### src/rtl/video_output_pkg.sv
// video_output_pkg: shared state type, constants and counter-width helper for the output-mode sequencer
package video_output_pkg;
  typedef enum logic [2:0] {RUN, WAIT_FRAME, BLANK, SWITCH, SETTLE} seq_state_t;
  localparam logic [23:0] BLACK_RGB = 24'h000000;
  function automatic int cnt_w(input int n);
    return (n > 1) ? $clog2(n) : 1;
  endfunction
endpackage

### src/rtl/video_output_mode_sequencer_hpd_debounce.sv
// hpd_debounce: synchronises and debounces the hot-plug pin, flagging each debounced rise
module hpd_debounce
  import video_output_pkg::*;
#(
  parameter int HPD_DEBOUNCE = 1024
) (
  input  logic clk_pixel,
  input  logic reset,
  input  logic hpd,
  output logic hpd_stable,
  output logic rise
);
  localparam int W = cnt_w(HPD_DEBOUNCE);
  logic [1:0] sync;
  logic [W-1:0] cnt;
  logic done;
  assign done = (sync[1] != hpd_stable) && (cnt == W'(HPD_DEBOUNCE - 1));
  assign rise = done && !hpd_stable;
  always_ff @(posedge clk_pixel) begin
    if (reset) begin
      sync <= '0;
      cnt <= '0;
      hpd_stable <= 1'b0;
    end else begin
      sync <= {sync[0], hpd};
      cnt <= (sync[1] == hpd_stable || done) ? '0 : cnt + 1'b1;
      if (done) hpd_stable <= ~hpd_stable;
    end
  end
endmodule

### src/rtl/video_output_mode_sequencer.sv
// video_output_mode_sequencer: frame-aligned mute/blank/reset/settle sequencing of DVI/HDMI mode changes and replugs
module video_output_mode_sequencer
  import video_output_pkg::*;
#(
  parameter logic DVI_DEFAULT   = 1'b0,
  parameter int   BLANK_FRAMES  = 2,
  parameter int   RESET_CYCLES  = 16,
  parameter int   SETTLE_FRAMES = 2,
  parameter int   HPD_DEBOUNCE  = 1024,
  parameter int   FRAME_TIMEOUT = 1048576
) (
  input  logic        clk_pixel,
  input  logic        reset,
  input  logic        dvi_request,
  input  logic        hpd,
  input  logic [11:0] cx,
  input  logic [10:0] cy,
  input  logic [23:0] rgb_in,
  output logic [23:0] rgb_out,
  output logic        dvi_output,
  output logic        video_reset,
  output logic        audio_mute,
  output logic        busy,
  output logic        hpd_stable
);
  localparam int RW = cnt_w(RESET_CYCLES);
  localparam int TW = cnt_w(FRAME_TIMEOUT);
  localparam int FW = cnt_w(BLANK_FRAMES > SETTLE_FRAMES ? BLANK_FRAMES : SETTLE_FRAMES);
  seq_state_t state, state_n;
  logic [FW-1:0] fcnt, fcnt_n;
  logic [RW-1:0] rcnt;
  logic [TW-1:0] tcnt;
  logic target, replug, rise, prev_origin, frame_start;
  logic at_origin, waiting, fs_eff, enter_blank, enter_switch, blank;
  hpd_debounce #(.HPD_DEBOUNCE(HPD_DEBOUNCE)) u_hpd (
    .clk_pixel (clk_pixel),
    .reset     (reset),
    .hpd       (hpd),
    .hpd_stable(hpd_stable),
    .rise      (rise)
  );
  assign at_origin = (cx == 12'd0) && (cy == 11'd0);
  assign waiting = (state == WAIT_FRAME) || (state == BLANK) || (state == SETTLE);
  // a stalled output stage never reaches the origin, so the timeout stands in for the frame start
  assign fs_eff = frame_start || (waiting && tcnt == TW'(FRAME_TIMEOUT - 1));
  assign enter_blank = (state_n == BLANK) && (state != BLANK);
  assign enter_switch = (state_n == SWITCH) && (state != SWITCH);
  assign blank = (state == BLANK) || (state == SWITCH) || (state == SETTLE);
  assign rgb_out = blank ? BLACK_RGB : rgb_in;
  assign busy = state != RUN;
  assign audio_mute = busy || dvi_output || !hpd_stable;
  always_comb begin
    state_n = state;
    fcnt_n = fcnt;
    unique case (state)
      RUN: if (dvi_request != dvi_output || replug) state_n = WAIT_FRAME;
      WAIT_FRAME: if (fs_eff) begin
        state_n = BLANK;
        fcnt_n = '0;
      end
      BLANK: if (fs_eff) begin
        if (fcnt == FW'(BLANK_FRAMES - 1)) state_n = SWITCH;
        else fcnt_n = fcnt + 1'b1;
      end
      SWITCH: if (rcnt == RW'(RESET_CYCLES - 1)) begin
        state_n = SETTLE;
        fcnt_n = '0;
      end
      SETTLE: if (fs_eff) begin
        if (fcnt == FW'(SETTLE_FRAMES - 1)) state_n = RUN;
        else fcnt_n = fcnt + 1'b1;
      end
      default: state_n = SETTLE;
    endcase
  end
  always_ff @(posedge clk_pixel) begin
    if (reset) begin
      state <= SETTLE;
      fcnt <= '0;
      rcnt <= '0;
      tcnt <= '0;
      target <= DVI_DEFAULT;
      dvi_output <= DVI_DEFAULT;
      video_reset <= 1'b0;
      replug <= 1'b0;
      prev_origin <= 1'b1;
      frame_start <= 1'b0;
    end else begin
      state <= state_n;
      fcnt <= fcnt_n;
      rcnt <= (state == SWITCH) ? rcnt + 1'b1 : '0;
      tcnt <= (state_n != state || fs_eff || !waiting) ? '0 : tcnt + 1'b1;
      if (enter_blank) target <= dvi_request;
      if (enter_switch) dvi_output <= target;
      video_reset <= state_n == SWITCH;
      replug <= rise || (replug && !enter_switch);
      prev_origin <= at_origin;
      frame_start <= at_origin && !prev_origin && !video_reset;
    end
  end
endmodule

### config.mk
export PLATFORM = asap7
export DESIGN_NAME = video_output_mode_sequencer
export DESIGN_NICKNAME = d
export VERILOG_FILES = /design/src/rtl/video_output_pkg.sv /design/src/rtl/video_output_mode_sequencer_hpd_debounce.sv /design/src/rtl/video_output_mode_sequencer.sv
export SDC_FILE = /design/constraint.sdc
export NUM_CORES = 1
export LEC_CHECK = 0
export ABC_AREA = 1
export BUFFER_PORTS_ARGS = -buffer_cell BUFx2_ASAP7_75t_R
export CAP_MARGIN = 20
export CORE_MARGIN = 1.2
export CORE_UTILIZATION = 50
export CORNER = TC
export CTS_CLUSTER_SIZE = 24
export DETAILED_ROUTE_END_ITERATION = 10
export HOLD_SLACK_MARGIN = 12.0
export MAX_ROUTING_LAYER = M5
export PLACE_DENSITY = 0.83
export SLEW_MARGIN = 20
export SYNTH_ARGS = -nofsm -noshare
export SYNTH_HDL_FRONTEND = slang
export SYNTH_HIERARCHICAL = 1
export SYNTH_MINIMUM_KEEP_SIZE = 0
export SYNTH_SLANG_ARGS = --single-unit
### constraint.sdc
# times in ps, capacitances in fF
create_clock -name clk_pixel -period 304 [get_ports clk_pixel]
set_input_delay 30.4 -clock clk_pixel [delete_from_list [all_inputs] [get_ports clk_pixel]]
set_output_delay 30.4 -clock clk_pixel [all_outputs]
set_load 5 [all_outputs]
==> impl_metrics.tcl, run 1 <==
set metrics [dict create \
    status "finished clean" \
    dp_hpwl_um 525 \
    drive_gt1_share_pct 41.1 \
    stdcell_count 473 \
    gr-usage-all-layers_pct 8.34 \
    nNetsFinal 461 \
    fin_worst_skew_ps 6.00 \
    setup.worst_path.start_class "flip-flop" \
    postLayoutCellArea_sq_um 48.2 \
    setup_viol_count_final 0 \
    synth_top_cells_by_count "57 x INVx1, 57 x NOR2x1, 47 x DFFHQNx1" \
    ys_seq_area_share_pct 35.7 \
    synth_top_area_share_pct 35.7 \
    post-route-min-period_ps 295 \
    hold_viol_final 0 \
    slew_violations 0 \
    rows 31 \
    yosys.area.top_type "DFFHQNx1" \
    p_leak_nw 44.3 \
    dieArea_sq_um 125 \
    via_per_inst 5.54 \
    synth_area_sq_um 38.4 \
    routabilityCongestion 0.586 \
    dieHeight_um 11.2 \
    numCtsBuffers 5 \
    fin_crit_sh_pct 97.1 \
    powerDensity_nw_per_um2 6390 \
    clock_tree.root_cell "BUFx2" \
    grt_pass1_wl_um 1070 \
    htreeDepth 2 \
    syn-num-nets 358 \
    synth-seq-cells 47 \
    async_flop_share_pct 0 \
    clk_latency_ps 56 \
    ios 80 \
    hold_path_class "in2reg" \
    fmaxAchievable_mhz 3390 \
    coreArea_sq_um 72.8 \
    critical_path_arrival_ps 265 \
    slew_headroom_pct 77.6 \
    drtIter0Drc 28 \
    synth_cell_types 28 \
    remaining_drc_errors 0 \
    finalPower_mw 0.308 \
    first_global_vias 2642 \
    dr_wl_m3_um 321 \
    clock_path_buffers 2 \
    place_inst 445 \
    m2_length_um 241 \
    wl_m4_um 37 \
    netlist_instances 307 \
    portBuffers 79 \
    irDropWorstVdd_v 0.00223 \
    cts.sinks 47 \
    cts.clk_slew.worst_paths_ps 43 \
    wl_per_cell_um 1.39 \
    initial_utilization_pct 52.7 \
    grt.overflow.total 0 \
    via_count 2620 \
    crit_path_end_kind "primary output" \
    drv_cap 0 \
    cts_tree "done" \
    synth_area_leaders "DFFHQNx1 36%, NOR2x1 13%, INVx1 6.5%, NAND2x1 6.2%, NOR2x2 5.7%" \
    syn_avg_cell_area_sq_um 0.125 \
    area_delta_synth_final_pct 25.5 \
    drtAntennaViolNets 0 \
    ys.flop_type "DFFHQNx1" \
    critPathKind "reg2out" \
    worst-path-max-fanout 24 \
    n_antenna_cell 0 \
    firstDrtPassIters 3 \
    ys_warn_count 33 \
    grt_max_degree 25 \
    tightest_slew_ps 71.7 \
    finalWirelength_um 659 \
    crit_required_ps 274 \
    dieWidth_um 11.2 \
    place_area_sq_um 45.4 \
    fin_util_pct 66.2 \
]
==> per-layer routing <==
| metal | share of wire, % | track usage (%) | vias to the layer above |
|---|---|---|---|
| M1 | - | - | 1135 |
| M2 | 37 | 12.2 | 1319 |
| M3 | 49 | 13.6 | 104 |
| M4 | 5.6 | 2.24 | 62 |
| M5 | 9.0 | 3.06 | 0 |
| M6 | 0 | - | 0 |
| M7 | 0 | - | - |
==> metrics by stage <==
stage	setup TNS, ps	hold slack (ps)	setup slack [ps]
finish	0	12.6	8.84
global placement	0	49.3	14.5
CTS	0	12.4	2.40
floorplan	0	25.1	12.4
detailed placement	0	49.8	8.73
global route	-0.425	12.1	-0.425
==> kinds of logic after synthesis <==
| kind of cell | Yosys count | share of synthesized area [%] |
|---|---|---|
| buffers and inverters | 66 | 9.16 |
| AOI/OAI and AO/OA | 24 | 6.84 |
| xor gates and xnor gates | 13 | 5.44 |
| and+or+nand+nor | 157 | 42.8 |
| DFF | 47 | 35.7 |
==> final timing paths <==
| path | cells past startpoint | startpoint | slack, ps | end |
|---|---|---|---|---|
| worst max register to register | 10 | tcnt[0]$_SDFF_PP0_ | 14 | state[0]$_SDFF_PP0_ |
| worst max-delay path | 6 | state[2]$_SDFF_PP1_ | 9 | rgb_out[21] |
| worst min-delay path | 4 | cx[11] | 13 | prev_origin$_SDFF_PP1_ |
| worst min register to register | 1 | u_hpd/sync[0]$_SDFF_PP0_ | 49 | u_hpd/sync[1]$_SDFF_PP0_ |
==> registers in the layout (all words and copies together) (netlist names) <==
name,count
tcnt,20
rcnt,4
u_hpd/sync,2
state,3
fcnt,1
prev_origin,1
replug,1
dvi_output,1
target,1
video_reset,1
u_hpd/hpd_stable,1
u_hpd/cnt,10
frame_start,1
==> worst max-delay path, stage by stage, from the launching register on <==
cell,delay [ps]
DFFHQNx2,72
INVx2,16
NOR2x1,15
AO21x1,28
BUFx10,31
NOR2x1,14
BUFx2,29
==> repair_timing <==
item / CTS / global route
hold buffers: 10 / 1
setup endpoints to repair: 24 / 27
resized for setup: 5 / 11
setup buffers: 3 / 6
hold endpoints to repair: 8 / 1
pin swaps: 0 / 2
==> power breakdown <==
group / internal, mW / leakage, nW / switching [mW]
combinational: 0.0154 / 33.1 / 0.0121
sequential: 0.182 / 10.4 / 0.00158
clock: 0.0380 / 0.861 / 0.0580
total: 0.236 / 44.3 / 0.0717
==> cell usage in the layout (no fill, tap or decap), drive strengths merged, types with 7 or more instances in the layout <==
master  instances
AND2            9
AND3           22
BUF           110
DFFHQN         47
INV            60
NAND2          31
NOR2           72
OAI21          11
OR3             7
XNOR2           7
==> cell type report <==
| cell class | instances | area, sq um |
|---|---|---|
| fill | 368 | 24.6 |
| multi-input combinational | 194 | 21.2 |
| sequential | 47 | 13.7 |
| timing repair buffer | 103 | 8.06 |
| inverter | 59 | 2.61 |
| tap | 62 | 1.81 |
| clock buffer | 7 | 0.685 |
| clock inverter | 1 | 0.0729 |
Power figures use the tool's default switching activity.
==> run 2, diff against run 1 <==
--- a/config.mk
+++ b/config.mk
@@ -9,13 +9,13 @@
 export BUFFER_PORTS_ARGS = -buffer_cell BUFx2_ASAP7_75t_R
 export CAP_MARGIN = 20
 export CORE_MARGIN = 1.2
-export CORE_UTILIZATION = 50
+export CORE_UTILIZATION = 54
 export CORNER = TC
 export CTS_CLUSTER_SIZE = 24
 export DETAILED_ROUTE_END_ITERATION = 10
 export HOLD_SLACK_MARGIN = 12.0
 export MAX_ROUTING_LAYER = M5
-export PLACE_DENSITY = 0.83
+export PLACE_DENSITY = 0.88
 export SLEW_MARGIN = 20
 export SYNTH_ARGS = -nofsm -noshare
 export SYNTH_HDL_FRONTEND = slang
==> run 2 against run 1 <==
Compared with the run above:
- cell count down 0.42%
- flip-flop and latch count stayed put
- setup slack improved by 1.3 ps
- core utilization rose by 4.8 points
- maximum frequency grew 0.45%
- clock skew is 0.086 ps lower
- critical endpoint is now rgb_out[2]
- register-to-register slack barely moved
==> impl_metrics.tcl, run 2 (synthesis results as in run 1) <==
set metrics [dict create \
    grt_max_degree 25 \
    drtIter0Drc 22 \
    critPathMaxStageDelay_ps 72 \
    cts.sinks 47 \
    wl_per_cell_um 1.35 \
    final_cell_mix "81 x BUFx2, 57 x INVx1, 57 x NOR2x1" \
    via_per_inst 5.56 \
    setup.worst_path.start_class "flip-flop" \
    gr-usage-all-layers_pct 8.96 \
    stdcell_count 471 \
    area_delta_synth_final_pct 25.4 \
    drive_gt1_share_pct 41.4 \
    finalWirelength_um 638 \
    irDropWorstVdd_v 0.00188 \
    dieHeight_um 10.8 \
    clock_tree.root_cell "BUFx2" \
    hold_path_class "in2reg" \
    clk_latency_ps 58 \
    hold_viol_final 0 \
    fin_worst_skew_ps 5.92 \
    powerDensity_nw_per_um2 6230 \
    final_common_cell "BUFx2" \
    cts_tree "done" \
    rsz0062_at_grt "false" \
    p_leak_nw 44.7 \
    slew_violations 0 \
    slew_headroom_pct 77.1 \
    ios 80 \
    max_flop_register "tcnt" \
    tightest_slew_ps 73.3 \
    grt.overflow.total 0 \
    grt_pass1_wl_um 1060 \
    finalPower_mw 0.299 \
    critical_path_arrival_ps 263 \
    clock_path_buffers 2 \
    critical_path.slowest_cell "DFFHQNx1" \
    via_count 2618 \
    fin_crit_sh_pct 96.7 \
    setup_tns_ps 0 \
    rows 30 \
    dp_worst_setup_slack_ps 6.84 \
    worst-path-max-fanout 12 \
    dp_hpwl_um 519 \
    cts.clk_slew.worst_paths_ps 43 \
    fmaxAchievable_mhz 3400 \
    coreArea_sq_um 67.8 \
    largest_reg_flops 20 \
    nNetsFinal 461 \
    routabilityCongestion 0.586 \
    drtAntennaViolNets 0 \
    post-route-min-period_ps 294 \
    firstDrtPassIters 2 \
    dieArea_sq_um 117 \
    status "finished clean" \
    setup_viol_count_final 0 \
    portBuffers 79 \
    drv_cap 0 \
    worst_slack_ps 10.2 \
    initial_utilization_pct 56.6 \
    n_antenna_cell 0 \
    crit_buf_inv 2 \
    top_regs "tcnt: 20 flops, u_hpd/cnt: 10 flops, rcnt: 4 flops" \
    path_cells "AND2x2 > AO21x2 > BUFx6f > NOR2x1 > BUFx2" \
    first_global_vias 2727 \
    critPathTopFamily "flip-flops" \
    critPathKind "reg2out" \
    fin_util_pct 70.9 \
    crit_required_ps 274 \
    crit_path_end_kind "primary output" \
    numCtsBuffers 5 \
    htreeDepth 2 \
    dieWidth_um 10.8 \
    remaining_drc_errors 0 \
    place_inst 443 \
]
[run 2: cell types whose count changed in the layout (fill, tap and decap cells not counted)]
cell / previous run / this run
AO21x1: 6 / 5
AO21x2: 0 / 1
BUFx10: 2 / 1
BUFx2: 86 / 81
BUFx3: 19 / 24
INVx6: 0 / 1
[run 2: what timing repair did]
item                       4_1_cts  5_1_grt
hold buffers                    11        0
setup buffers                    3        5
hold endpoints to repair         8        0
gates resized for setup          5       20
setup endpoints to repair       25       30
cloned                           0        1
pin swaps                        1        2
[run 2: layout make-up]
cell class | instances | area, sq um
tap | 60 | 1.75
inverter | 59 | 2.61
timing repair buffer | 103 | 8.14
sequential | 47 | 13.7
clock inverter | 2 | 0.190
clock buffer | 6 | 0.481
fill | 327 | 19.7
multi-input combinational | 194 | 21.2
[run 2: power by group]
part / internal [mW] / total [mW] / switching, mW
registers: 0.182 / 0.184 / 0.00160
clock network: 0.0266 / 0.0880 / 0.0614
logic: 0.0153 / 0.0274 / 0.0121
[run 2: final timing paths]
check,startpoint,end,slack (ps),depth (start not counted)
worst max-delay path,state[1]$_SDFF_PP0_,rgb_out[2],10,5
worst min-delay path,cy[9],frame_start$_SDFF_PP0_,13,4
worst min register to register,u_hpd/sync[0]$_SDFF_PP0_,u_hpd/sync[1]$_SDFF_PP0_,51,1
worst max register to register,tcnt[0]$_SDFF_PP0_,state[0]$_SDFF_PP0_,15,10
[run 2: worst min-delay path: cells and delay by family]
family / cells / cell delay (ps)
simple gates: 2 / 28
buf+inv: 2 / 32
[run 2: per-stage QoR]
step	cell area (sq um)	hold WS (ps)
6_report	48.1	13.1
5_1_grt	48.1	13.3
4_1_cts	47.1	12.8
3_5_place_dp	45.3	49.9
3_3_place_gp	45.3	50.6
2_1_floorplan	38.4	25.1
[run 2: routing by layer]
layer	share of wire, %	GRT usage (%)	wire (um)
M6	0	-	0
M7	0	-	0
M3	46	14.4	296
M5	9.9	3.25	63
M4	11	2.64	70
M2	33	13.3	208
==> run 3, diff against run 2 <==
--- a/config.mk
+++ b/config.mk
@@ -9,13 +9,13 @@
 export BUFFER_PORTS_ARGS = -buffer_cell BUFx2_ASAP7_75t_R
 export CAP_MARGIN = 20
 export CORE_MARGIN = 1.2
-export CORE_UTILIZATION = 54
+export CORE_UTILIZATION = 55
 export CORNER = TC
 export CTS_CLUSTER_SIZE = 24
 export DETAILED_ROUTE_END_ITERATION = 10
 export HOLD_SLACK_MARGIN = 12.0
 export MAX_ROUTING_LAYER = M5
-export PLACE_DENSITY = 0.88
+export PLACE_DENSITY = 0.89
 export SLEW_MARGIN = 20
 export SYNTH_ARGS = -nofsm -noshare
 export SYNTH_HDL_FRONTEND = slang
==> constraint.sdc (replaced) <==
# times in ps, capacitances in fF
create_clock -name clk_pixel -period 364 [get_ports clk_pixel]
set_input_delay 36.4 -clock clk_pixel [delete_from_list [all_inputs] [get_ports clk_pixel]]
set_output_delay 36.4 -clock clk_pixel [all_outputs]
set_load 5 [all_outputs]
==> run 3 against run 2 <==
Compared with the run above:
- global-route usage down 0.20 points
- wire length shrank 3.6%
- combinational power shrank 23%
- setup slack better by 11 ps
- critical path depth is 1 higher
==> impl_metrics.tcl, run 3 (synthesis results as in run 1) <==
set metrics [dict create \
    irDropWorstVdd_v 0.00187 \
    setup.worst_path.start_class "flip-flop" \
    rows 30 \
    worstSetupEndpoint "rgb_out[22]" \
    powerDensity_nw_per_um2 5550 \
    coreArea_sq_um 66.9 \
    portBuffers 79 \
    dp_hpwl_um 507 \
    gr-usage-all-layers_pct 8.77 \
    hold_path_class "in2reg" \
    tightest_slew_ps 198 \
    finalWirelength_um 615 \
    dieArea_sq_um 116 \
    critPathKind "reg2out" \
    initial_utilization_pct 57.3 \
    ios 80 \
    area_delta_synth_final_pct 21.4 \
    htreeDepth 2 \
    via_per_inst 5.58 \
    place_area_sq_um 45.1 \
    cts.sinks 47 \
    finalPower_mw 0.258 \
    multi_input_area_sq_um 21.1 \
    p_leak_nw 41.1 \
    drv_cap 0 \
    firstDrtPassIters 4 \
    ff_latch_area_sq_um 13.7 \
    path_cells "INVx2 > NOR2x1 > AO21x1 > BUFx3 > NOR2x1 > BUFx2" \
    slew_headroom_pct 38.0 \
    cpMostUsedCell "NOR2x1" \
    grt_pass1_wl_um 1040 \
    critical_path_arrival_ps 306 \
    clock_path_buffers 2 \
    first_global_vias 2617 \
    r2r_end "tcnt[19]$_SDFF_PP0_" \
    post-route-min-period_ps 343 \
    hold_viol_final 0 \
    top_regs "tcnt: 20 flops, u_hpd/cnt: 10 flops, rcnt: 4 flops" \
    fin_crit_sh_pct 94.1 \
    drive_gt1_share_pct 38.7 \
    timing.hold.ws_ps 15.9 \
    ff2ff_path_depth 8 \
    dieWidth_um 10.8 \
    critical_path.slowest_cell "DFFHQNx1" \
    postLayoutCellArea_sq_um 46.6 \
    rsz0062_at_grt "false" \
    grt.overflow.total 0 \
    worst-r2r-setup-slack_ps 39 \
    fmaxAchievable_mhz 2920 \
    final_cell_mix "94 x BUFx2, 57 x INVx1, 57 x NOR2x1" \
    dieHeight_um 10.8 \
    cts_tree "done" \
    critPathMaxStageDelay_ps 86 \
    fin_worst_skew_ps 6.91 \
    numCtsBuffers 5 \
    crit_path_end_kind "primary output" \
    clk_latency_ps 59 \
    r2r_start "tcnt[0]$_SDFF_PP0_" \
    setup_viol_count_final 0 \
    routabilityCongestion 0.579 \
    wl_per_cell_um 1.34 \
    largest_reg_flops 20 \
    nNetsFinal 448 \
    n_antenna_cell 0 \
    drtAntennaViolNets 0 \
    max_flop_register "tcnt" \
    status "finished clean" \
    drtIter0Drc 19 \
    worst-path-max-fanout 24 \
    setup_tns_ps 0 \
    via_count 2555 \
    crit_required_ps 328 \
    cts.clk_slew.worst_paths_ps 49 \
    remaining_drc_errors 0 \
    clock_tree.root_cell "BUFx2" \
    nFillCells 324 \
    grt_max_degree 25 \
    cts_setup_buffers 0 \
    slew_violations 0 \
    crit_start "state[2]$_SDFF_PP1_" \
    final_common_cell "BUFx2" \
]
[run 3: cell types whose count changed in the layout (fill, tap and decap cells not counted), sizes merged]
| cell | previous run | this run |
|---|---|---|
| BUF | 109 | 96 |
[run 3: area by class of cell]
class / instances / area share (%)
Clock buffer: 6 / 1.22
Clock inverter: 2 / 0.501
Inverter: 59 / 5.60
Multi-Input combinational cell: 194 / 45.4
Sequential cell: 47 / 29.4
Tap cell: 60 / 3.76
Timing Repair Buffer: 90 / 14.1
[run 3: metal layers]
layer  wire [um]  vias to the layer above  global-route usage, %
M4            53                       62                   2.32
M5            53                        0                   2.51
M7             0                        -                      -
M6             0                        0                      -
M2           230                     1253                   14.4
M1             -                     1109                      -
M3           277                      131                   13.6
[run 3: stage by stage]
step	utilization, %	setup slack (ps)	std cells
5_1_grt	69.6	6.12	458
3_5_place_dp	67.3	39.3	440
2_1_floorplan	-	72.4	307
3_3_place_gp	67.3	48.4	440
6_report	69.6	21.3	458
4_1_cts	69.4	19.8	456
[run 3: power breakdown]
part / internal, mW / switching, mW / leakage, nW
Clock: 0.0297 / 0.0539 / 0.955
Sequential: 0.152 / 0.00137 / 10.3
Combinational: 0.0114 / 0.00961 / 29.8
Total: 0.193 / 0.0649 / 41.1
[run 3: worst min path at each step]
stage                                  start                       endpoint  slack (ps)  depth (start not counted)
finish                                 reset              replug$_SDFF_PP0_          16                          3
global route                           reset              replug$_SDFF_PP0_          14                          3
CTS                                    cy[3]         prev_origin$_SDFF_PP1_          14                          4
detailed placement  u_hpd/sync[0]$_SDFF_PP0_       u_hpd/sync[1]$_SDFF_PP0_          51                          1
global placement    u_hpd/sync[0]$_SDFF_PP0_       u_hpd/sync[1]$_SDFF_PP0_          51                          1
floorplan                              reset  u_hpd/hpd_stable$_SDFFE_PP0P_          31                          1
[run 3: what timing repair did]
item | 4_1_cts | 5_1_grt
hold buffers | 8 | 2
gates resized for setup | 0 | 0
endpoints found under the hold margin | 8 | 1
endpoints found under the setup margin | 0 | 0
[run 3: critical path: cells and delay by family (launching register included)]
family                 cells  cell delay, ps
AOI/OAI and AO/OA          1              19
buffers and inverters      3             101
DFF                        1              86
and+or+nand+nor            2              38
